Note: the PDK is modified. The flow below ran on ASAP7 with modified .lib files, in which the cells' delays, pin capacitances and power were randomly rescaled. The results are therefore not those of the original ASAP7. The other PDK files (.lef, .gds, wire RC) are unchanged.

## src/rtl/mem_arbiter.sv

```systemverilog
// Two-port memory arbiter: serialises instruction fetches and load/stores onto a
// byte-wide RAM, with rollback of speculative reads and UART back-pressure on stores.
module mem_arbiter (
    input  logic        clk,
    input  logic        rst,
    input  logic        ena,
    input  logic        in_fetch_req,
    input  logic [31:0] in_fetch_addr,
    output logic        out_fetch_ok,
    output logic [31:0] out_fetch_data,
    input  logic        in_ls_req,
    input  logic        in_ls_iswrite,
    input  logic [31:0] in_ls_addr,
    input  logic [2:0]  in_ls_size,
    input  logic [31:0] in_ls_data,
    output logic        out_ls_ok,
    output logic [31:0] out_ls_data,
    input  logic        in_rollback,
    input  logic        in_io_full,
    output logic [31:0] out_ram_addr,
    output logic [7:0]  out_ram_data,
    output logic        out_ram_wr,
    input  logic [7:0]  in_ram_data
);

    typedef enum logic [2:0] {
        IDLE     = 3'd0,
        FETCH    = 3'd1,
        LS_READ  = 3'd2,
        LS_WRITE = 3'd3,
        IO_WAIT  = 3'd4
    } state_t;

    state_t      state_r, state_nx;
    logic [2:0]  cnt_r, nbytes_r;
    logic [31:0] addr_r, wdata_r, rdbuf_r, fetch_data_r, ls_data_r;
    logic        last_ls_r, stalled_r, fetch_ok_r, ls_ok_r;

    logic        grant_ls_s, grant_fetch_s, is_read_s, is_write_s, io_addr_s;
    logic        write_go_s, last_byte_s, read_step_s, read_done_s;
    logic [31:0] capture_word_s, ram_addr_s;
    logic [7:0]  ram_data_s;
    logic        ram_wr_s;

    function automatic logic [2:0] size_decode(input logic [2:0] size);
        case (size)
            3'd1:    return 3'd1;
            3'd2:    return 3'd2;
            default: return 3'd4;
        endcase
    endfunction

    function automatic logic [31:0] insert_byte(input logic [31:0] word, input logic [1:0] idx,
                                                input logic [7:0] value);
        logic [31:0] w;
        w = word;
        w[{idx, 3'b000} +: 8] = value;
        return w;
    endfunction

    // LS wins a tie unless it was the last one served
    assign grant_ls_s    = in_ls_req && (!in_fetch_req || !last_ls_r);
    assign grant_fetch_s = in_fetch_req && !grant_ls_s;
    assign is_read_s     = (state_r == FETCH) || (state_r == LS_READ);
    assign is_write_s    = (state_r == LS_WRITE) || (state_r == IO_WAIT);
    assign io_addr_s     = (addr_r[17:16] == 2'b11);
    assign write_go_s    = ena && is_write_s && !(io_addr_s && in_io_full);
    assign last_byte_s   = (cnt_r == (nbytes_r - 3'd1));
    // A replay cycle after a stall re-issues the in-flight address and captures nothing
    assign read_step_s   = ena && is_read_s && !in_rollback && !stalled_r;
    assign read_done_s   = read_step_s && (cnt_r == nbytes_r);
    assign capture_word_s = insert_byte(rdbuf_r, cnt_r[1:0] - 2'd1, in_ram_data);

    // State register
    always_ff @(posedge clk or negedge rst) begin
        if (!rst) begin
            state_r <= IDLE;
        end else begin
            state_r <= state_nx;
        end
    end

    // Next-state logic
    always_comb begin
        state_nx = state_r;
        if (!ena) begin
            state_nx = state_r;
        end else begin
            case (state_r)
                IDLE: begin
                    if (in_rollback) begin
                        state_nx = IDLE;
                    end else if (grant_ls_s) begin
                        state_nx = in_ls_iswrite ? LS_WRITE : LS_READ;
                    end else if (grant_fetch_s) begin
                        state_nx = FETCH;
                    end else begin
                        state_nx = IDLE;
                    end
                end
                FETCH, LS_READ: begin
                    if (in_rollback || read_done_s) begin
                        state_nx = IDLE;
                    end else begin
                        state_nx = state_r;
                    end
                end
                LS_WRITE, IO_WAIT: begin
                    if (!write_go_s) begin
                        state_nx = IO_WAIT;
                    end else if (last_byte_s) begin
                        state_nx = IDLE;
                    end else begin
                        state_nx = LS_WRITE;
                    end
                end
                default: state_nx = IDLE;
            endcase
        end
    end

    // RAM-side outputs decoded from state
    always_comb begin
        ram_addr_s = 32'd0;
        ram_data_s = 8'd0;
        ram_wr_s   = 1'b0;
        case (state_r)
            FETCH, LS_READ: begin
                if (stalled_r) begin
                    ram_addr_s = addr_r + {29'd0, cnt_r - 3'd1};
                end else if (cnt_r != nbytes_r) begin
                    ram_addr_s = addr_r + {29'd0, cnt_r};
                end else begin
                    ram_addr_s = 32'd0;
                end
            end
            LS_WRITE, IO_WAIT: begin
                ram_addr_s = addr_r + {29'd0, cnt_r};
                ram_data_s = wdata_r[{cnt_r[1:0], 3'b000} +: 8];
                ram_wr_s   = write_go_s;
            end
            default: begin
                ram_addr_s = 32'd0;
                ram_data_s = 8'd0;
                ram_wr_s   = 1'b0;
            end
        endcase
    end

    assign out_ram_addr   = ram_addr_s;
    assign out_ram_data   = ram_data_s;
    assign out_ram_wr     = ram_wr_s;
    assign out_fetch_ok   = fetch_ok_r && ena;
    assign out_ls_ok      = ls_ok_r && ena;
    assign out_fetch_data = fetch_data_r;
    assign out_ls_data    = ls_data_r;

    // Operand capture, byte counting, read assembly and done pulses
    always_ff @(posedge clk or negedge rst) begin
        if (!rst) begin
            cnt_r        <= 3'd0;
            nbytes_r     <= 3'd0;
            addr_r       <= 32'd0;
            wdata_r      <= 32'd0;
            rdbuf_r      <= 32'd0;
            fetch_data_r <= 32'd0;
            ls_data_r    <= 32'd0;
            last_ls_r    <= 1'b0;
            stalled_r    <= 1'b0;
            fetch_ok_r   <= 1'b0;
            ls_ok_r      <= 1'b0;
        end else if (!ena) begin
            // ok pulses and data hold so the pulse lands on the next enabled cycle
            if (is_read_s && (cnt_r != 3'd0)) begin
                stalled_r <= 1'b1;
            end
        end else begin
            stalled_r  <= 1'b0;
            fetch_ok_r <= 1'b0;
            ls_ok_r    <= 1'b0;
            case (state_r)
                IDLE: begin
                    if (!in_rollback && (grant_ls_s || grant_fetch_s)) begin
                        cnt_r   <= 3'd0;
                        rdbuf_r <= 32'd0;
                        if (grant_ls_s) begin
                            addr_r    <= in_ls_addr;
                            nbytes_r  <= size_decode(in_ls_size);
                            wdata_r   <= in_ls_data;
                            last_ls_r <= 1'b1;
                        end else begin
                            addr_r    <= in_fetch_addr;
                            nbytes_r  <= 3'd4;
                            last_ls_r <= 1'b0;
                        end
                    end
                end
                FETCH, LS_READ: begin
                    if (read_step_s) begin
                        if (cnt_r != 3'd0) begin
                            rdbuf_r <= capture_word_s;
                        end
                        if (read_done_s) begin
                            if (state_r == FETCH) begin
                                fetch_ok_r   <= 1'b1;
                                fetch_data_r <= capture_word_s;
                            end else begin
                                ls_ok_r   <= 1'b1;
                                ls_data_r <= capture_word_s;
                            end
                        end else begin
                            cnt_r <= cnt_r + 3'd1;
                        end
                    end
                end
                LS_WRITE, IO_WAIT: begin
                    if (write_go_s) begin
                        if (last_byte_s) begin
                            ls_ok_r <= 1'b1;
                        end else begin
                            cnt_r <= cnt_r + 3'd1;
                        end
                    end
                end
                default: begin
                    cnt_r <= 3'd0;
                end
            endcase
        end
    end

endmodule

```

## config.mk

```make
export PLATFORM = asap7
export DESIGN_NAME = mem_arbiter
export DESIGN_NICKNAME = d
export VERILOG_FILES = /design/src/rtl/mem_arbiter.sv
export SDC_FILE = /design/constraint.sdc
export NUM_CORES = 1
export LEC_CHECK = 0
export BUFFER_PORTS_ARGS = -buffer_cell BUFx2_ASAP7_75t_R
export CORE_UTILIZATION = 27
export CORNER = TC
export DETAILED_ROUTE_END_ITERATION = 7
export PLACE_DENSITY = 0.45
export SLEW_MARGIN = 5
export SYNTH_ARGS = -nofsm -noshare
export SYNTH_HDL_FRONTEND = slang
export SYNTH_SLANG_ARGS = --single-unit
export TC_NLDM_LIB_FILES = /design/modified/asap7sc7p5t_AO_RVT_TT_nldm_211120.lib /design/modified/asap7sc7p5t_INVBUF_RVT_TT_nldm_220122.lib /design/modified/asap7sc7p5t_OA_RVT_TT_nldm_211120.lib /design/modified/asap7sc7p5t_SIMPLE_RVT_TT_nldm_211120.lib /design/modified/asap7sc7p5t_SEQ_RVT_TT_nldm_220123.lib
```

## constraint.sdc

```tcl
# times in ps, capacitances in fF
create_clock -name clk -period 595 [get_ports clk]
set_input_delay 119 -clock clk [delete_from_list [all_inputs] [get_ports clk]]
set_output_delay 119 -clock clk [all_outputs]
set_load 2 [all_outputs]
```

## asap7_excerpts/config.mk

```make
# Some lines of asap7/config.mk
# The design's config.mk overrides what is set with ?=.
export DONT_USE_CELLS          = *x1p*_ASAP7* *xp*_ASAP7*
export DONT_USE_CELLS          += SDF* ICG*
export IO_PLACER_H             ?= M4
export IO_PLACER_V             ?= M5
export MIN_ROUTING_LAYER       ?= M2
export MIN_CLK_ROUTING_LAYER   ?= M4
export MAX_ROUTING_LAYER       ?= M7
```

## asap7_excerpts/tech.lef

```lef
# Some lines of asap7/lef/asap7_tech_1x_201209.lef
LAYER M1
  TYPE ROUTING ;
  DIRECTION VERTICAL ;
  PITCH 0.036 ;
  WIDTH 0.018 ;
END M1
LAYER M2
  TYPE ROUTING ;
  DIRECTION HORIZONTAL ;
  WIDTH 0.018 ;
  PITCH 0.045 0.036 ;
END M2
LAYER M3
  TYPE ROUTING ;
  DIRECTION VERTICAL ;
  PITCH 0.036 ;
  WIDTH 0.018 ;
END M3
LAYER M4
  TYPE ROUTING ;
  DIRECTION HORIZONTAL ;
  PITCH 0.048 ;
  WIDTH 0.024 ;
END M4
LAYER M5
  TYPE ROUTING ;
  DIRECTION VERTICAL ;
  PITCH 0.048 ;
  WIDTH 0.024 ;
END M5
LAYER M6
  TYPE ROUTING ;
  DIRECTION HORIZONTAL ;
  PITCH 0.064 ;
  WIDTH 0.032 ;
END M6
LAYER M7
  TYPE ROUTING ;
  DIRECTION VERTICAL ;
  PITCH 0.064 ;
  WIDTH 0.032 ;
  TYPE ROUTING ;
  DIRECTION VERTICAL ;
END M7
# Some lines of asap7/lef/asap7sc7p5t_28_R_1x_220121a.lef
SITE asap7sc7p5t
  CLASS CORE ;
  SIZE 0.054 BY 0.270 ;
END asap7sc7p5t
```

## asap7_excerpts/setRC.tcl

```tcl
# Some lines of asap7/setRC.tcl
# kohm/um and fF/um, for estimates until the routed wires are extracted.
set_layer_rc -layer M2 -resistance 4.62311E-02 -capacitance 1.84542E-01
set_layer_rc -layer M3 -resistance 3.63251E-02 -capacitance 1.53955E-01
set_layer_rc -layer M4 -resistance 2.03083E-02 -capacitance 1.89434E-01
set_layer_rc -layer M5 -resistance 1.93005E-02 -capacitance 1.71593E-01
set_layer_rc -layer M6 -resistance 1.18619E-02 -capacitance 1.76146E-01
set_layer_rc -layer M7 -resistance 1.25311E-02 -capacitance 1.47030E-01
set_wire_rc -signal -resistance 3.23151E-02 -capacitance 1.73323E-01
set_wire_rc -clock -resistance 5.13971E-02 -capacitance 1.44549E-01
```

## asap7_excerpts/modified/cells.lib

```liberty
/* modified .lib (not the original values) */
/* An excerpt, not the whole library; the values are the modified ones that the flow read. It holds,
   for a selection of cell families, the type with the most total area after synthesis (run 1). It
   also covers part of the worst setup path after synthesis (run 1). Some of that path's arcs have
   their delay table, with only the index points near the path's slews and loads. The other tables
   are samples, cut to their first index points. All files have the units and conditions of the
   first. Other cells, attributes and tables are omitted. */
/* /design/modified/asap7sc7p5t_AO_RVT_TT_nldm_211120.lib (modified) */
library (asap7sc7p5t_AO_RVT_TT_nldm_211120) {
  delay_model : table_lookup;
  capacitive_load_unit (1,ff);
  leakage_power_unit : "1pW";
  time_unit : "1ps";
  voltage_unit : "1V";
  nom_voltage : 0.7;
  lu_table_template (delay_template_7x7_x1) {
    variable_1 : input_net_transition;
    variable_2 : total_output_net_capacitance;
  }
  cell (AO21x1_ASAP7_75t_R) {
    area : 0.08748;
    leakage_power () {
      value : 231.746;
    }
    pin (Y) {
      direction : output;
      function : "(A1 * A2) + (B)";
      max_capacitance : 46.08;
      timing () {
        related_pin : "A1";
        timing_sense : positive_unate;
        timing_type : combinational;
        cell_rise (delay_template_7x7_x1) {
          index_1 ("5, 10");
          index_2 ("0.72, 1.44, 2.88");
          values ( \
            "16.4919, 19.7289, 25.6107", \
            "17.5878, 20.8231, 26.6996" \
          );
        }
      }
    }
    pin (A1) {
      direction : input;
      capacitance : 0.706152;
      rise_capacitance : 0.706152;
      fall_capacitance : 0.695298;
    }
    pin (A2) {
      direction : input;
      capacitance : 0.723925;
      rise_capacitance : 0.723925;
      fall_capacitance : 0.723405;
    }
    pin (B) {
      direction : input;
      capacitance : 0.724836;
      rise_capacitance : 0.716928;
      fall_capacitance : 0.724836;
    }
  }
}
/* /design/modified/asap7sc7p5t_INVBUF_RVT_TT_nldm_220122.lib (modified) */
library (asap7sc7p5t_INVBUF_RVT_TT_nldm_211120) {
  lu_table_template (delay_template_7x7_x1) {
    variable_1 : input_net_transition;
    variable_2 : total_output_net_capacitance;
  }
  cell (BUFx2_ASAP7_75t_R) {
    area : 0.0729;
    leakage_power () {
      value : 189.632;
    }
    pin (Y) {
      direction : output;
      function : "A";
      max_capacitance : 92.16;
    }
    pin (A) {
      direction : input;
      capacitance : 0.582364;
      rise_capacitance : 0.582364;
      fall_capacitance : 0.582311;
    }
  }
  cell (BUFx4f_ASAP7_75t_R) {
    area : 0.11664;
    pin (Y) {
      direction : output;
      function : "A";
      max_capacitance : 184.32;
      timing () {
        related_pin : "A";
        timing_sense : positive_unate;
        timing_type : combinational;
        cell_fall (delay_template_7x7_x1) {
          index_1 ("20, 40");
          index_2 ("2.88, 5.76, 11.52, 23.04");
          values ( \
            "20.4175, 23.0873, 27.7222, 36.3057", \
            "25.9419, 28.732, 33.4546, 42.1063" \
          );
        }
      }
    }
    pin (A) {
      direction : input;
      capacitance : 1.09457;
      rise_capacitance : 1.09457;
      fall_capacitance : 1.09409;
    }
  }
  cell (INVx1_ASAP7_75t_R) {
    area : 0.04374;
    leakage_power () {
      value : 71.1107;
    }
    pin (Y) {
      direction : output;
      function : "!A";
      max_capacitance : 46.08;
      timing () {
        related_pin : "A";
        timing_sense : negative_unate;
        timing_type : combinational;
        cell_rise (delay_template_7x7_x1) {
          index_1 ("5, 10");
          index_2 ("0.72, 1.44");
          values ( \
            "7.59787, 10.8254", \
            "9.5693, 12.7775" \
          );
        }
      }
    }
    pin (A) {
      direction : input;
      capacitance : 0.632327;
      rise_capacitance : 0.632327;
      fall_capacitance : 0.63204;
    }
  }
}
/* /design/modified/asap7sc7p5t_OA_RVT_TT_nldm_211120.lib (modified) */
library (asap7sc7p5t_OA_RVT_TT_nldm_211120) {
  lu_table_template (delay_template_7x7_x1) {
    variable_1 : input_net_transition;
    variable_2 : total_output_net_capacitance;
  }
  power_lut_template (power_template_7x7_x1) {
    variable_1 : input_transition_time;
    variable_2 : total_output_net_capacitance;
  }
  cell (OA211x2_ASAP7_75t_R) {
    area : 0.11664;
    pin (Y) {
      direction : output;
      function : "(A1 * B * C) + (A2 * B * C)";
      max_capacitance : 92.16;
      timing () {
        related_pin : "A2";
        timing_sense : positive_unate;
        timing_type : combinational;
        cell_fall (delay_template_7x7_x1) {
          index_1 ("10, 20, 40");
          index_2 ("1.44, 2.88, 5.76");
          values ( \
            "49.6594, 55.6369, 65.218", \
            "54.0482, 60.019, 69.6124", \
            "64.1055, 70.0024, 79.5998" \
          );
        }
      }
    }
    pin (A1) {
      direction : input;
      capacitance : 0.453926;
      rise_capacitance : 0.449304;
      fall_capacitance : 0.453926;
    }
    pin (A2) {
      direction : input;
      capacitance : 0.480724;
      rise_capacitance : 0.480485;
      fall_capacitance : 0.480724;
    }
    pin (B) {
      direction : input;
      capacitance : 0.366245;
      rise_capacitance : 0.366245;
      fall_capacitance : 0.360421;
    }
    pin (C) {
      direction : input;
      capacitance : 0.376142;
      rise_capacitance : 0.376142;
      fall_capacitance : 0.368146;
    }
  }
  cell (OA21x2_ASAP7_75t_R) {
    area : 0.10206;
    leakage_power () {
      value : 337.862;
    }
    pin (Y) {
      direction : output;
      function : "(A1 * B) + (A2 * B)";
      max_capacitance : 92.16;
      internal_power () {
        related_pin : "B";
        when : "(!A1 * A2)";
        rise_power (power_template_7x7_x1) {
          index_1 ("5, 10, 20");
          index_2 ("1.44, 2.88, 5.76");
          values ( \
            "0.197377, 0.206915, 0.216592", \
            "0.193169, 0.20242, 0.212344", \
            "0.188414, 0.192696, 0.203475" \
          );
        }
      }
    }
    pin (A1) {
      direction : input;
      capacitance : 0.515856;
      rise_capacitance : 0.508845;
      fall_capacitance : 0.515856;
    }
    pin (A2) {
      direction : input;
      capacitance : 0.543949;
      rise_capacitance : 0.543049;
      fall_capacitance : 0.543949;
    }
    pin (B) {
      direction : input;
      capacitance : 0.532568;
      rise_capacitance : 0.532568;
      fall_capacitance : 0.525553;
    }
  }
}
/* /design/modified/asap7sc7p5t_SIMPLE_RVT_TT_nldm_211120.lib (modified) */
library (asap7sc7p5t_SIMPLE_RVT_TT_nldm_211120) {
  lu_table_template (delay_template_7x7_x1) {
    variable_1 : input_net_transition;
    variable_2 : total_output_net_capacitance;
  }
  power_lut_template (power_template_7x7_x1) {
    variable_1 : input_transition_time;
    variable_2 : total_output_net_capacitance;
  }
  cell (AND2x2_ASAP7_75t_R) {
    area : 0.08748;
    leakage_power () {
      value : 241.155;
    }
    pin (Y) {
      direction : output;
      function : "(A * B)";
      max_capacitance : 92.16;
      timing () {
        related_pin : "A";
        timing_sense : positive_unate;
        timing_type : combinational;
        cell_rise (delay_template_7x7_x1) {
          index_1 ("5, 10");
          index_2 ("1.44, 2.88");
          values ( \
            "18.2481, 21.613", \
            "19.3856, 22.7404" \
          );
        }
      }
    }
    pin (A) {
      direction : input;
      capacitance : 0.618657;
      rise_capacitance : 0.618657;
      fall_capacitance : 0.601732;
    }
    pin (B) {
      direction : input;
      capacitance : 0.673692;
      rise_capacitance : 0.673312;
      fall_capacitance : 0.673692;
    }
  }
  cell (FAx1_ASAP7_75t_R) {
    area : 0.20412;
    leakage_power () {
      value : 233.408;
    }
    pin (CON) {
      direction : output;
      function : "(!A * !B) + (!A * !CI) + (!B * !CI)";
      max_capacitance : 46.08;
      timing () {
        related_pin : "A";
        timing_sense : negative_unate;
        timing_type : combinational;
        cell_rise (delay_template_7x7_x1) {
          index_1 ("5, 10");
          index_2 ("0.72, 1.44, 2.88");
          values ( \
            "19.8179, 25.6314, 37.1948", \
            "21.4687, 27.3376, 38.8869" \
          );
        }
      }
    }
    pin (SN) {
      direction : output;
      function : "(A * B * !CI) + (A * !B * CI) + (!A * B * CI) + (!A * !B * !CI)";
      max_capacitance : 46.08;
    }
    pin (A) {
      direction : input;
      capacitance : 1.73561;
      rise_capacitance : 1.73213;
      fall_capacitance : 1.73561;
    }
    pin (B) {
      direction : input;
      capacitance : 1.89687;
      rise_capacitance : 1.89607;
      fall_capacitance : 1.89687;
    }
    pin (CI) {
      direction : input;
      capacitance : 1.41974;
      rise_capacitance : 1.41768;
      fall_capacitance : 1.41974;
    }
  }
  cell (NAND2x1_ASAP7_75t_R) {
    area : 0.08748;
    leakage_power () {
      value : 152.363;
    }
    pin (Y) {
      direction : output;
      function : "(!A) + (!B)";
      max_capacitance : 46.08;
      timing () {
        related_pin : "A";
        timing_sense : negative_unate;
        timing_type : combinational;
        cell_rise (delay_template_7x7_x1) {
          index_1 ("5, 10");
          index_2 ("0.72, 1.44, 2.88");
          values ( \
            "7.99037, 10.2728, 14.7246", \
            "9.31123, 11.6686, 16.1055" \
          );
        }
      }
      internal_power () {
        related_pin : "B";
        rise_power (power_template_7x7_x1) {
          index_1 ("5, 10, 20");
          index_2 ("0.72, 1.44");
          values ( \
            "0.248186, 0.258058", \
            "0.238422, 0.246157", \
            "0.228763, 0.234648" \
          );
        }
      }
    }
    pin (A) {
      direction : input;
      capacitance : 1.33675;
      rise_capacitance : 1.33675;
      fall_capacitance : 1.28786;
    }
    pin (B) {
      direction : input;
      capacitance : 1.33695;
      rise_capacitance : 1.33494;
      fall_capacitance : 1.33695;
    }
  }
  cell (NOR2x1_ASAP7_75t_R) {
    area : 0.08748;
    leakage_power () {
      value : 137.866;
    }
    pin (Y) {
      direction : output;
      function : "(!A * !B)";
      max_capacitance : 46.08;
      timing () {
        related_pin : "A";
        timing_sense : negative_unate;
        timing_type : combinational;
        cell_rise (delay_template_7x7_x1) {
          index_1 ("5, 10, 20");
          index_2 ("0.72, 1.44");
          values ( \
            "10.3507, 13.4797", \
            "12.0276, 15.1813", \
            "14.69, 18.1993" \
          );
        }
      }
    }
    pin (A) {
      direction : input;
      capacitance : 0.89121;
      rise_capacitance : 0.857731;
      fall_capacitance : 0.89121;
    }
    pin (B) {
      direction : input;
      capacitance : 0.90529;
      rise_capacitance : 0.90529;
      fall_capacitance : 0.903092;
    }
  }
  cell (OR3x1_ASAP7_75t_R) {
    area : 0.08748;
    leakage_power () {
      value : 150.155;
    }
    pin (Y) {
      direction : output;
      function : "(A) + (B) + (C)";
      max_capacitance : 46.08;
      timing () {
        related_pin : "C";
        timing_sense : positive_unate;
        timing_type : combinational;
        cell_fall (delay_template_7x7_x1) {
          index_1 ("10, 20, 40");
          index_2 ("0.72, 1.44");
          values ( \
            "40.7036, 45.7391", \
            "43.6275, 48.656", \
            "48.7906, 53.8686" \
          );
        }
      }
    }
    pin (A) {
      direction : input;
      capacitance : 0.67432;
      rise_capacitance : 0.67432;
      fall_capacitance : 0.67193;
    }
    pin (B) {
      direction : input;
      capacitance : 0.630491;
      rise_capacitance : 0.617587;
      fall_capacitance : 0.630491;
    }
    pin (C) {
      direction : input;
      capacitance : 0.630817;
      rise_capacitance : 0.616709;
      fall_capacitance : 0.630817;
    }
  }
  cell (TIEHIx1_ASAP7_75t_R) {
    area : 0.04374;
    leakage_power () {
      value : 1.27141;
    }
    pin (H) {
      direction : output;
      function : "1";
    }
  }
  cell (XNOR2x2_ASAP7_75t_R) {
    area : 0.16038;
    leakage_power () {
      value : 413.94;
    }
    pin (Y) {
      direction : output;
      function : "(A * B) + (!A * !B)";
      max_capacitance : 92.16;
      timing () {
        related_pin : "A";
        timing_sense : positive_unate;
        timing_type : combinational;
        when : "B";
        cell_rise (delay_template_7x7_x1) {
          index_1 ("5, 10, 20");
          index_2 ("1.44, 2.88, 5.76");
          values ( \
            "27.9301, 32.6437, 40.7385", \
            "29.4028, 34.1157, 42.2121", \
            "32.2701, 36.9675, 45.0337" \
          );
        }
      }
    }
    pin (A) {
      direction : input;
      capacitance : 0.933749;
      rise_capacitance : 0.929657;
      fall_capacitance : 0.933749;
    }
    pin (B) {
      direction : input;
      capacitance : 0.902734;
      rise_capacitance : 0.902734;
      fall_capacitance : 0.802339;
    }
  }
}
/* /design/modified/asap7sc7p5t_SEQ_RVT_TT_nldm_220123.lib (modified) */
library (asap7sc7p5t_SEQ_RVT_TT_nldm_220123) {
  lu_table_template (delay_template_7x7) {
    variable_1 : input_net_transition;
    variable_2 : total_output_net_capacitance;
  }
  power_lut_template (passive_power_template_7x1) {
    variable_1 : input_transition_time;
  }
  cell (DFFASRHQNx1_ASAP7_75t_R) {
    area : 0.37908;
    leakage_power () {
      value : 297.212;
    }
    pin (QN) {
      direction : output;
      function : "IQN";
      max_capacitance : 46.08;
      timing () {
        related_pin : "CLK";
        timing_sense : non_unate;
        timing_type : rising_edge;
        cell_fall (delay_template_7x7) {
          index_1 ("5, 10");
          index_2 ("2.88, 5.76");
          values ( \
            "66.5439, 79.8388", \
            "68.2559, 81.5508" \
          );
        }
      }
    }
    pin (CLK) {
      direction : input;
      capacitance : 0.416609;
      rise_capacitance : 0.416609;
      fall_capacitance : 0.414986;
      internal_power () {
        when : "(!D * !RESETN * !SETN * !QN)";
        rise_power (passive_power_template_7x1) {
          index_1 ("5, 10, 20");
          values ( \
            "0.421882, 0.417291, 0.40958" \
          );
        }
      }
    }
    pin (D) {
      direction : input;
      capacitance : 0.505511;
      rise_capacitance : 0.505511;
      fall_capacitance : 0.50288;
    }
    pin (RESETN) {
      direction : input;
      capacitance : 0.665811;
      rise_capacitance : 0.665811;
      fall_capacitance : 0.663592;
    }
    pin (SETN) {
      direction : input;
      capacitance : 0.971505;
      rise_capacitance : 0.969516;
      fall_capacitance : 0.971505;
    }
    ff (IQN,IQNN) {
      clear : "!SETN";
      clocked_on : "CLK";
      next_state : "!D";
      preset : "!RESETN";
    }
  }
}
```

Results with the modified .lib:
# Cells and area after synthesis (run 1), for the excerpt's cell types
[synth_cells_by_type] lib_cell="DFFASRHQNx1" n=173 total_area_um2=65.581
[synth_cells_by_type] lib_cell="OA21x2" n=109 total_area_um2=11.125
[synth_cells_by_type] lib_cell="NAND2x1" n=107 total_area_um2=9.360
[synth_cells_by_type] lib_cell="AO21x1" n=97 total_area_um2=8.486
[synth_cells_by_type] lib_cell="INVx1" n=173 total_area_um2=7.567
[synth_cells_by_type] lib_cell="NOR2x1" n=78 total_area_um2=6.823
[synth_cells_by_type] lib_cell="BUFx2" n=79 total_area_um2=5.759
[synth_cells_by_type] lib_cell="OR3x1" n=59 total_area_um2=5.161
[synth_cells_by_type] lib_cell="AND2x2" n=56 total_area_um2=4.899
[synth_cells_by_type] lib_cell="OA211x2" n=40 total_area_um2=4.666
[synth_cells_by_type] lib_cell="XNOR2x2" n=8 total_area_um2=1.283
[synth_cells_by_type] lib_cell="FAx1" n=1 total_area_um2=0.204
[synth_cells_by_type] lib_cell="BUFx4f" n=1 total_area_um2=0.117
[synth_cells_by_type] lib_cell="TIEHIx1" n=1 total_area_um2=0.044
[synth_cells_by_type] lib_cell="types not in the excerpt (30)" n=210 total_area_um2=24.990
[synth_cells_by_type] lib_cell="total" n=1192 total_area_um2=156.064

# Cell delays on the worst setup path before layout (run 1)
# OpenSTA, ideal clock, no wires.
[synth_launch] kind="register to output" launch_clock_arrival_ps=0.0
[synth_arcs] lib_cell="DFFASRHQNx1" pins="CLK -> QN" edges="rise -> fall" in_slew_ps=0.0 output_load_fF=2.99 cell_delay_ps=65.3
[synth_arcs] lib_cell="BUFx4f" pins="A -> Y" edges="fall -> fall" in_slew_ps=38.5 output_load_fF=5.78 cell_delay_ps=28.3
[synth_arcs] lib_cell="OR2x2" pins="B -> Y" edges="fall -> fall" in_slew_ps=13.5 output_load_fF=1.56 cell_delay_ps=35.7
[synth_arcs] lib_cell="OA211x2" pins="A2 -> Y" edges="fall -> fall" in_slew_ps=16.3 output_load_fF=1.73 cell_delay_ps=53.6
[synth_arcs] lib_cell="OR3x1" pins="C -> Y" edges="fall -> fall" in_slew_ps=25.1 output_load_fF=0.69 cell_delay_ps=44.7
[synth_arcs] lib_cell="BUFx3" pins="A -> Y" edges="fall -> fall" in_slew_ps=16.6 output_load_fF=6.39 cell_delay_ps=24.4
[synth_arcs] lib_cell="OR3x2" pins="B -> Y" edges="fall -> fall" in_slew_ps=16.8 output_load_fF=4.68 cell_delay_ps=63.5
[synth_arcs] lib_cell="OA211x2" pins="A2 -> Y" edges="fall -> fall" in_slew_ps=35.9 output_load_fF=0.67 cell_delay_ps=58.9
[synth_arcs] lib_cell="OR3x1" pins="A -> Y" edges="fall -> fall" in_slew_ps=19.6 output_load_fF=2.00 cell_delay_ps=49.6
[synth_path_end] t_arrival_ps=424.0 required_time_ps=476.0 setup_slack_ps=52.0

Results with the modified .lib:
==> results.cfg, run 1 <==
[die]
die-area_sq_um = 678
ios = 222
start_util = 0.274
core_sq_um = 570
core.rowCount = 88
die_x_um = 26.0
die_h_um = 26.0

[detailed_routing]
wl_per_cell_um = 2.44
drtIter0Drc = 275
ant_nets = 0
drc = 0
wirelength_um = 4390
vias = 12480
viasPerCell = 6.95
first_pass_iters = 4

[clock_tree]
cts_tree = done
clockRootBuffer = BUFx8
clk_pin_slew_ps = 12
cts_sinks = 173
htree_levels = 4
clockBufferDepth = 2
ctsHoldBuffers = 0
cts_buffers = 17
clock_latency_ps = 75

[setup_path]
cp.arrival_ps = 490
critPathMaxStageDelay_ps = 78
cp_num_cells = 8
crit_top_cell = BUFx3
ff2ff_path_depth = 8
startpoint_type = flop
path_class = flop to primary output
endpoint_kind = primary output
critical_path_buf_inv_count = 3
crit_chain = BUFx3 -> OR4x1 -> BUFx3 -> OR5x1 -> OR4x1 -> OA21x2 -> AO32x1 -> BUFx3
required_ps = 476
worstPathMaxFanout = 4
critPathSlowestCell = OR5x1
crit_family = simple AND/OR/NAND/NOR gates

[timing]
timing.fmax_ghz = 1.64
rsz0062_at_grt = true
slew_viol_final = 0
maxSlewHeadroom = 0.268
fin_crit_ps = 609
setup_violations = 8
worst_slack_ps = -14.1
fin_skew_ps = 6.12
post-route-period-util = 1.02
hold_viol = 0
tightest_slew_ps = 234

[place]
numPortBuffers = 221
dp_hpwl_um = 3240
place.gp.congestion = 0.595
place_area_sq_um = 183

[logic_synthesis]
yosys.area_share.xor_xnor = 0.0144
synth.yosys.seq_area_share = 0.420
avgSynthCellArea_sq_um = 0.131
synth_top_cell_area_share = 0.420
synthArstFlopShare = 1.00
synthCells = 1192
yosys_warnings = 1
synth_comb_area_leader = compound AO/OA/AOI/OAI gates
ys_top_cells_by_count = 173 x DFFASRHQNx1, 173 x INVx1, 109 x OA21x2, 107 x NAND2x1, 97 x AO21x1
yosysTopAreaCell = DFFASRHQNx1
yosys_register_bits = 173
synth_top_flop_cell = DFFASRHQNx1
yosys.area_share.simple = 0.224
synth_compound_area_frac = 0.250
ys_types = 44
synthesis.area_sq_um = 156
synthAdderAreaFrac = 0.00131
synth_area_leaders = DFFASRHQNx1 42%, OA21x2 7.1%, NAND2x1 6.0%

[grt]
grt_usage = 0.0788
overflow = 0
grt_start_max_net_pins = 154
grt_pass1_wl_um = 6550
grt_pass1_vias = 11263

[cells_and_area]
fin_nets = 1724
regArea_sq_um = 65.6
drive_gt1_frac = 0.372
multi_input_area_sq_um = 76.7
num_antenna_cells = 0
utilization = 0.342
final_cell_area_sq_um = 195
nFillCells = 2816
areaGrowthSynthToFinish_pct = 24.7

[power]
leakage_nw = 217
finalPower_mw = 3.10
cellPowerDensity_nw_per_um2 = 15900
peakVddDrop_uv = 3240

[worst_hold_path]
min_path_type = input pin to asynchronous set/reset pin

[flow_run]
maxCapViolCount = 0

[outcome]
violations = negative setup slack
status = finished with violations
==> power breakdown <==
part,switching (mW),internal [mW],leakage (nW),total [mW]
clock network,0.153,0.303,14.1,0.457
registers,0.107,0.838,29.7,0.944
logic,0.804,0.893,173,1.70
==> sequential cells by signal (all words and copies together), names as in the netlist <==
register / count
addr_r: 32
cnt_r: 3
fetch_ok_r: 1
last_ls_r: 1
ls_ok_r: 1
nbytes_r: 3
out_fetch_data: 32
out_ls_data: 32
rdbuf_r: 32
stalled_r: 1
state_r: 3
wdata_r: 32
==> cell type report <==
type,instances,area share
Tie cell,173,0.0389
Inverter,173,0.0390
Clock inverter,10,0.00464
Tap cell,176,0.0264
Clock buffer,20,0.0297
Sequential cell,173,0.337
Multi-Input combinational cell,761,0.394
Timing Repair Buffer,309,0.131
==> timing repair <==
item	in CTS	in global routing
gates resized for setup	22	12
setup buffers	38	3
endpoints found under the setup margin	27	26
pin swaps	37	27
hold endpoints to repair	0	0
==> stage by stage <==
step	setup WS (ps)	std cells	TNS, ps	hold slack (ps)
CTS	-24.0	1791	-168	45.2
global route	-26.7	1795	-272	46.7
detailed placement	32.8	1723	0	60.8
global placement	37.6	1723	0	60.3
finish	-14.1	1795	-69.5	50.6
floorplan	52.0	1364	0	58.4
==> layer usage <==
metal | up-vias | track usage | wire length, um
M1 | 4701 | - | -
M2 | 7010 | 0.189 | 1870
M3 | 626 | 0.143 | 1970
M4 | 143 | 0.0319 | 386
M5 | 0 | 0.0254 | 168
M6 | 0 | 0 | 0
M7 | - | 0 | 0
==> logic make-up (layout without fill, tap and decap cells) <==
kind of cell	count (synthesis)	count (layout)
AND/OR/NAND/NOR	386	386
other	1	173
XOR/XNOR	14	14
AO/OA/AOI/OAI	360	360
adder cells (fa/ha/maj)	1	1
buffers and inverters	257	512
flip-flops	173	173
==> placed cells by master (no fill, tap or decap), types with 8 or more instances in the layout <==
master	synthesis	final
AND2x2	56	56
AND3x1	15	15
AO21x1	97	97
AO221x1	9	9
AO32x1	45	44
AOI21x1	23	23
BUFx16f	0	17
BUFx2	79	201
BUFx3	2	93
BUFx6f	2	11
DFFASRHQNx1	173	173
INVx1	173	171
NAND2x1	107	107
NOR2x1	78	78
OA211x2	40	40
OA21x2	109	109
OAI21x1	14	14
OR2x2	21	20
OR3x1	59	58
OR4x1	23	22
TIEHIx1	1	173
XNOR2x2	8	8
==> path summary, 6_finish.rpt <==
| kind | slack (ps) | to | start |
|---|---|---|---|
| setup / recovery | -14 | out_ram_addr[26] | addr_r[13] |
| hold / removal | 51 | addr_r[25] | rst |
| setup reg to reg | 122 | out_fetch_data[25] | cnt_r[1] |
| hold reg to reg | 60 | ls_ok_r | ls_ok_r |
| max in group asynchronous | 389 | wdata_r[18] | rst |
| min in group clk | 60 | wdata_r[25] | in_ls_data[25] |
Power figures use the tool's default switching activity.
==> run 2: changes to the inputs <==
--- a/config.mk
+++ b/config.mk
@@ -9,7 +9,7 @@
 export CORE_UTILIZATION = 27
 export CORNER = TC
 export DETAILED_ROUTE_END_ITERATION = 7
-export PLACE_DENSITY = 0.45
+export PLACE_DENSITY = 0.56
 export SLEW_MARGIN = 5
 export SYNTH_ARGS = -nofsm -noshare
 export SYNTH_HDL_FRONTEND = slang
Results with the modified .lib:
==> run 2 against run 1 <==
  * Largest power group unchanged
  * Non-clock buffer count down 3
  * Fmax shrank 1.4%
  * Via count rose by 0.81%
  * Sequential share of layout area shrank 0.32 points
  * First-iteration DRC count rose by 28%
  * Largest cell class unchanged
  * Wire length shrank 4.8%
  * Total power rose by 1.3%
  * Register-to-register slack worse by 15 ps
  * Design area up 0.97%
  * Cell count unchanged
  * The flow still finishes with violations (negative setup slack)
  * Global-route usage down 0.40 points
==> results.cfg, run 2 (synthesis results as in run 1) <==
[outcome]
status = finished with violations
violations = negative setup slack

[worst_hold_path]
min_path_type = input pin to flop
hp-start = in_ls_data[23]

[clock_tree]
cts_tree = done
cts_buffers = 17
htree_levels = 4
clockBufferDepth = 2
clk_pin_slew_ps = 15
clockRootBuffer = BUFx8
ctsHoldBuffers = 0
cts_sinks = 173
clock_latency_ps = 83

[grt]
grt_pass1_wl_um = 6320
grt_usage = 0.0748
overflow = 0
grt_pass1_vias = 11373
grt_start_max_net_pins = 71

[cells_and_area]
drive_gt1_frac = 0.374
utilization = 0.345
fin_nets = 1722
areaGrowthSynthToFinish_pct = 25.9
final_common_cell = BUFx2
final_cells = 1795
layout_common_cells = 197 x BUFx2, 173 x DFFASRHQNx1, 173 x TIEHIx1, 172 x INVx1, 109 x OA21x2
num_antenna_cells = 0

[die]
ios = 222
core_sq_um = 570
die_x_um = 26.0
core.rowCount = 88
start_util = 0.274
die_h_um = 26.0
die-area_sq_um = 678

[flow_run]
maxCapViolCount = 0

[place]
dp_hpwl_um = 3150
place_inst = 1719
place.gp.congestion = 0.581
numPortBuffers = 221

[setup_path]
worstPathMaxFanout = 8
startpoint = cnt_r[1]
required_ps = 476
path_class = flop to primary output
worstReg2RegStart = state_r[1]
startpoint_type = flop
endpoint_kind = primary output
cp.arrival_ps = 499

[detailed_routing]
vias = 12581
ant_nets = 0
first_pass_iters = 4
drc = 0
drtIter0Drc = 351
wl_per_cell_um = 2.33
viasPerCell = 7.01
wirelength_um = 4180

[timing]
hold_ws_ps = 46.1
tightest_slew_ps = 244
rsz0062_at_grt = true
maxSlewHeadroom = 0.238
timing.fmax_ghz = 1.62
slew_viol_final = 0
setup_violations = 13
worst_slack_ps = -22.5
fin_skew_ps = 14.6
hold_viol = 0
fin_crit_ps = 618
post-route-period-util = 1.04

[power]
cellPowerDensity_nw_per_um2 = 16000
peakVddDrop_uv = 4530
finalPower_mw = 3.14
leakage_nw = 218
==> run 2: changes by cell type in the layout (fill, tap and decap cells not counted), moves of 2 or more <==
| cell | delta |
|---|---|
| CKINVDCx5p33 | +5 |
| BUFx2 | -4 |
| BUFx3 | +3 |
| INVx2 | -3 |
| INVx6 | -3 |
| AO22x1 | -2 |
| AO22x2 | +2 |
| BUFx10 | -2 |
| BUFx16f | +2 |
==> run 2: per-layer routing <==
metal  global-route usage  wire [um]
M5                 0.0198        134
M4                 0.0279        369
M6                      0          0
M2                  0.177       1710
M3                  0.142       1960
M7                      0          0
==> run 2: path summary, 6_finish.rpt <==
check | endpoint | slack, ps | cells past startpoint
max | out_ram_addr[26] | -23 | 8
min | wdata_r[23] | 46 | 2
max reg2reg | rdbuf_r[23] | 107 | 7
min reg2reg | ls_ok_r | 60 | 1
max in group asynchronous | rdbuf_r[23] | 407 | 2
min in group asynchronous | out_ls_data[20] | 51 | 1
==> run 2: repair_timing <==
item	CTS	global route
pin swaps	37	26
gates cloned	0	1
setup buffers	33	10
endpoints found under the setup margin	29	29
resized for setup	30	12
==> run 2: critical path, stage by stage (launching register included) <==
cell	delay [ps]
DFFASRHQNx1	77
OR2x2	47
OA211x2	53
OR3x1	51
BUFx3	27
OR4x1	67
OA21x2	47
AO32x1	34
BUFx3	19
==> run 2: stage by stage <==
| step | setup WS (ps) | TNS [ps] | area (sq um) |
|---|---|---|---|
| floorplan | 52.0 | 0 | 164 |
| global placement | 31.0 | 0 | 183 |
| detailed placement | 28.3 | 0 | 183 |
| CTS | -37.5 | -428 | 195 |
| global route | -37.7 | -406 | 197 |
| finish | -22.5 | -116 | 197 |
==> run 2: where the power goes <==
group          internal, mW  switching (mW)  total (mW)  leakage (nW)
clock                 0.340           0.166       0.506          16.1
combinational         0.889           0.800        1.69           172
sequential            0.837           0.108       0.945          29.7
==> run 2: area by class of cell <==
type,instances,area [sq um]
flip-flops and latches,173,65.6
tie cells,173,7.57
multi-input cells,762,77.1
fillers,2726,373
inverters,173,7.58
repair buffers,306,24.6
clock buffers,21,6.34
well taps,176,5.13
clock inverters,11,2.64
==> run 3: changes to the inputs <==
--- a/config.mk
+++ b/config.mk
@@ -6,10 +6,10 @@
 export NUM_CORES = 1
 export LEC_CHECK = 0
 export BUFFER_PORTS_ARGS = -buffer_cell BUFx2_ASAP7_75t_R
-export CORE_UTILIZATION = 27
+export CORE_UTILIZATION = 45
 export CORNER = TC
 export DETAILED_ROUTE_END_ITERATION = 7
-export PLACE_DENSITY = 0.56
+export PLACE_DENSITY = 0.78
 export SLEW_MARGIN = 5
 export SYNTH_ARGS = -nofsm -noshare
 export SYNTH_HDL_FRONTEND = slang
Results with the modified .lib:
==> run 3 against run 2 <==
  * The flow finishes with violations (max-slew violations, negative setup slack)
  * Combinational power about the same
  * Sequential power about the same
  * Wire length down 9.2%
  * Utilization up 23 points
  * First-iteration DRC count rose by 28%
  * Fmax about the same
  * Hold slack improved by 11 ps
  * Largest power group unchanged
==> results.cfg, run 3 (synthesis results as in run 1) <==
[outcome]
status = finished with violations
violations = max-slew violations, negative setup slack

[clock_tree]
cts_buffers = 17
clockBufferDepth = 2
ctsHoldBuffers = 0
clockRootBuffer = BUFx4
clk_pin_slew_ps = 18
clock_latency_ps = 79
htree_levels = 4
cts_sinks = 173
cts_tree = done

[worst_hold_path]
min_path_type = input pin to flop
whs_path_depth = 2

[cells_and_area]
layout_common_cells = 201 x BUFx2, 173 x INVx1, 173 x DFFASRHQNx1, 173 x TIEHIx1, 109 x OA21x2
final_cells = 1769
multi_input_area_sq_um = 76.7
drive_gt1_frac = 0.377
regArea_sq_um = 65.6
num_antenna_cells = 0
fin_nets = 1736
nFillCells = 1679
utilization = 0.571
final_common_cell = BUFx2
areaGrowthSynthToFinish_pct = 24.9

[setup_path]
worstReg2RegStart = cnt_r[1]
r2r_slack_ps = 130
rr_endpoint = rdbuf_r[21]
startpoint = addr_r[13]
required_ps = 476
cp.arrival_ps = 498
worstSetupEndpoint = out_ram_addr[30]
endpoint_kind = primary output
worstPathMaxFanout = 4
ff2ff_path_depth = 7
startpoint_type = flop
path_class = flop to primary output

[timing]
timing.fmax_ghz = 1.62
fin_crit_ps = 617
maxSlewHeadroom = -0.283
fin_skew_ps = 6.13
tightest_slew_ps = 411
rsz0062_at_grt = true
worst_slack_ps = -22.0
slew_viol_final = 59
hold_ws_ps = 56.8
tns_ps = -114
setup_violations = 12
post-route-period-util = 1.04
hold_viol = 0

[detailed_routing]
drc = 0
wirelength_um = 3790
vias = 12859
ant_nets = 0
wl_m4_um = 476
m2_length_um = 1320
drtIter0Drc = 449
wl_per_cell_um = 2.14
viasPerCell = 7.27
m3WireLength_um = 1820
first_pass_iters = 4

[power]
peakVddDrop_uv = 5240
cellPowerDensity_nw_per_um2 = 15600
leakage_nw = 216

[place]
place.gp.congestion = 0.616
dpl_worst_slack_ps = 43.1
numPortBuffers = 221
dp_hpwl_um = 2740
place_inst = 1675

[die]
start_util = 0.458
die_h_um = 20.6
core_sq_um = 341
die-area_sq_um = 425
core.rowCount = 68
ios = 222
die_x_um = 20.6

[grt]
overflow = 0
grt_start_max_net_pins = 111
grt_usage = 0.106
grt_pass1_vias = 11617
grt_pass1_wl_um = 5860

[flow_run]
maxCapViolCount = 0
-- run 3: metrics by stage --
stage          area [sq um]  power [mW]
6_report                195        3.04
5_1_grt                 195        3.11
4_1_cts                 193        2.98
3_5_place_dp            181        2.47
3_3_place_gp            181        2.46
2_1_floorplan           164        2.14
-- run 3: how the worst min path moves through the flow --
stage              startpoint  slack, ps     endpoint
2_1_floorplan         ls_ok_r         58      ls_ok_r
3_3_place_gp          ls_ok_r         60      ls_ok_r
3_5_place_dp          ls_ok_r         61      ls_ok_r
4_1_cts        in_ls_data[16]         54  wdata_r[16]
5_1_grt         in_ls_data[8]         51   wdata_r[8]
6_report        in_ls_data[8]         57   wdata_r[8]
-- run 3: metal layers --
| layer | track usage | part of all wire | vias to the layer above |
|---|---|---|---|
| M5 | 0.0382 | 0.048 | 0 |
| M4 | 0.0292 | 0.13 | 189 |
| M2 | 0.244 | 0.35 | 6868 |
| M3 | 0.207 | 0.48 | 1075 |
| M6 | 0 | 0 | 0 |
| M7 | 0 | 0 | - |
| M1 | - | - | 4727 |
-- run 3: report_power, final --
| part | leakage (nW) | internal (mW) | switching [mW] |
|---|---|---|---|
| logic | 174 | 0.890 | 0.800 |
| clock network | 12.3 | 0.252 | 0.151 |
| registers | 29.7 | 0.835 | 0.107 |
-- run 3: cell type report --
| type | count | share of cell area |
|---|---|---|
| clock inverters | 11 | 0.0160 |
| multi-input cells | 761 | 0.394 |
| repair buffers | 321 | 0.132 |
| inverters | 173 | 0.0388 |
| tie cells | 173 | 0.0388 |
| clock buffers | 21 | 0.0239 |
| well taps | 136 | 0.0204 |
| flip-flops and latches | 173 | 0.337 |
-- run 3: what timing repair did --
| action | 4_1_cts | 5_1_grt |
|---|---|---|
| endpoints found under the setup margin | 28 | 25 |
| resized for setup | 19 | 13 |
| pin swaps | 38 | 26 |
| cloned | 0 | 1 |
| setup buffers | 47 | 14 |
-- run 3: critical path, stage by stage (launching register included) --
cell and delay [ps]:
DFFASRHQNx1 62, OR4x1 68, OR5x1 85, OR3x1 55, OR3x2 61, OAI22x1 23
OA21x2 45, BUFx3 19
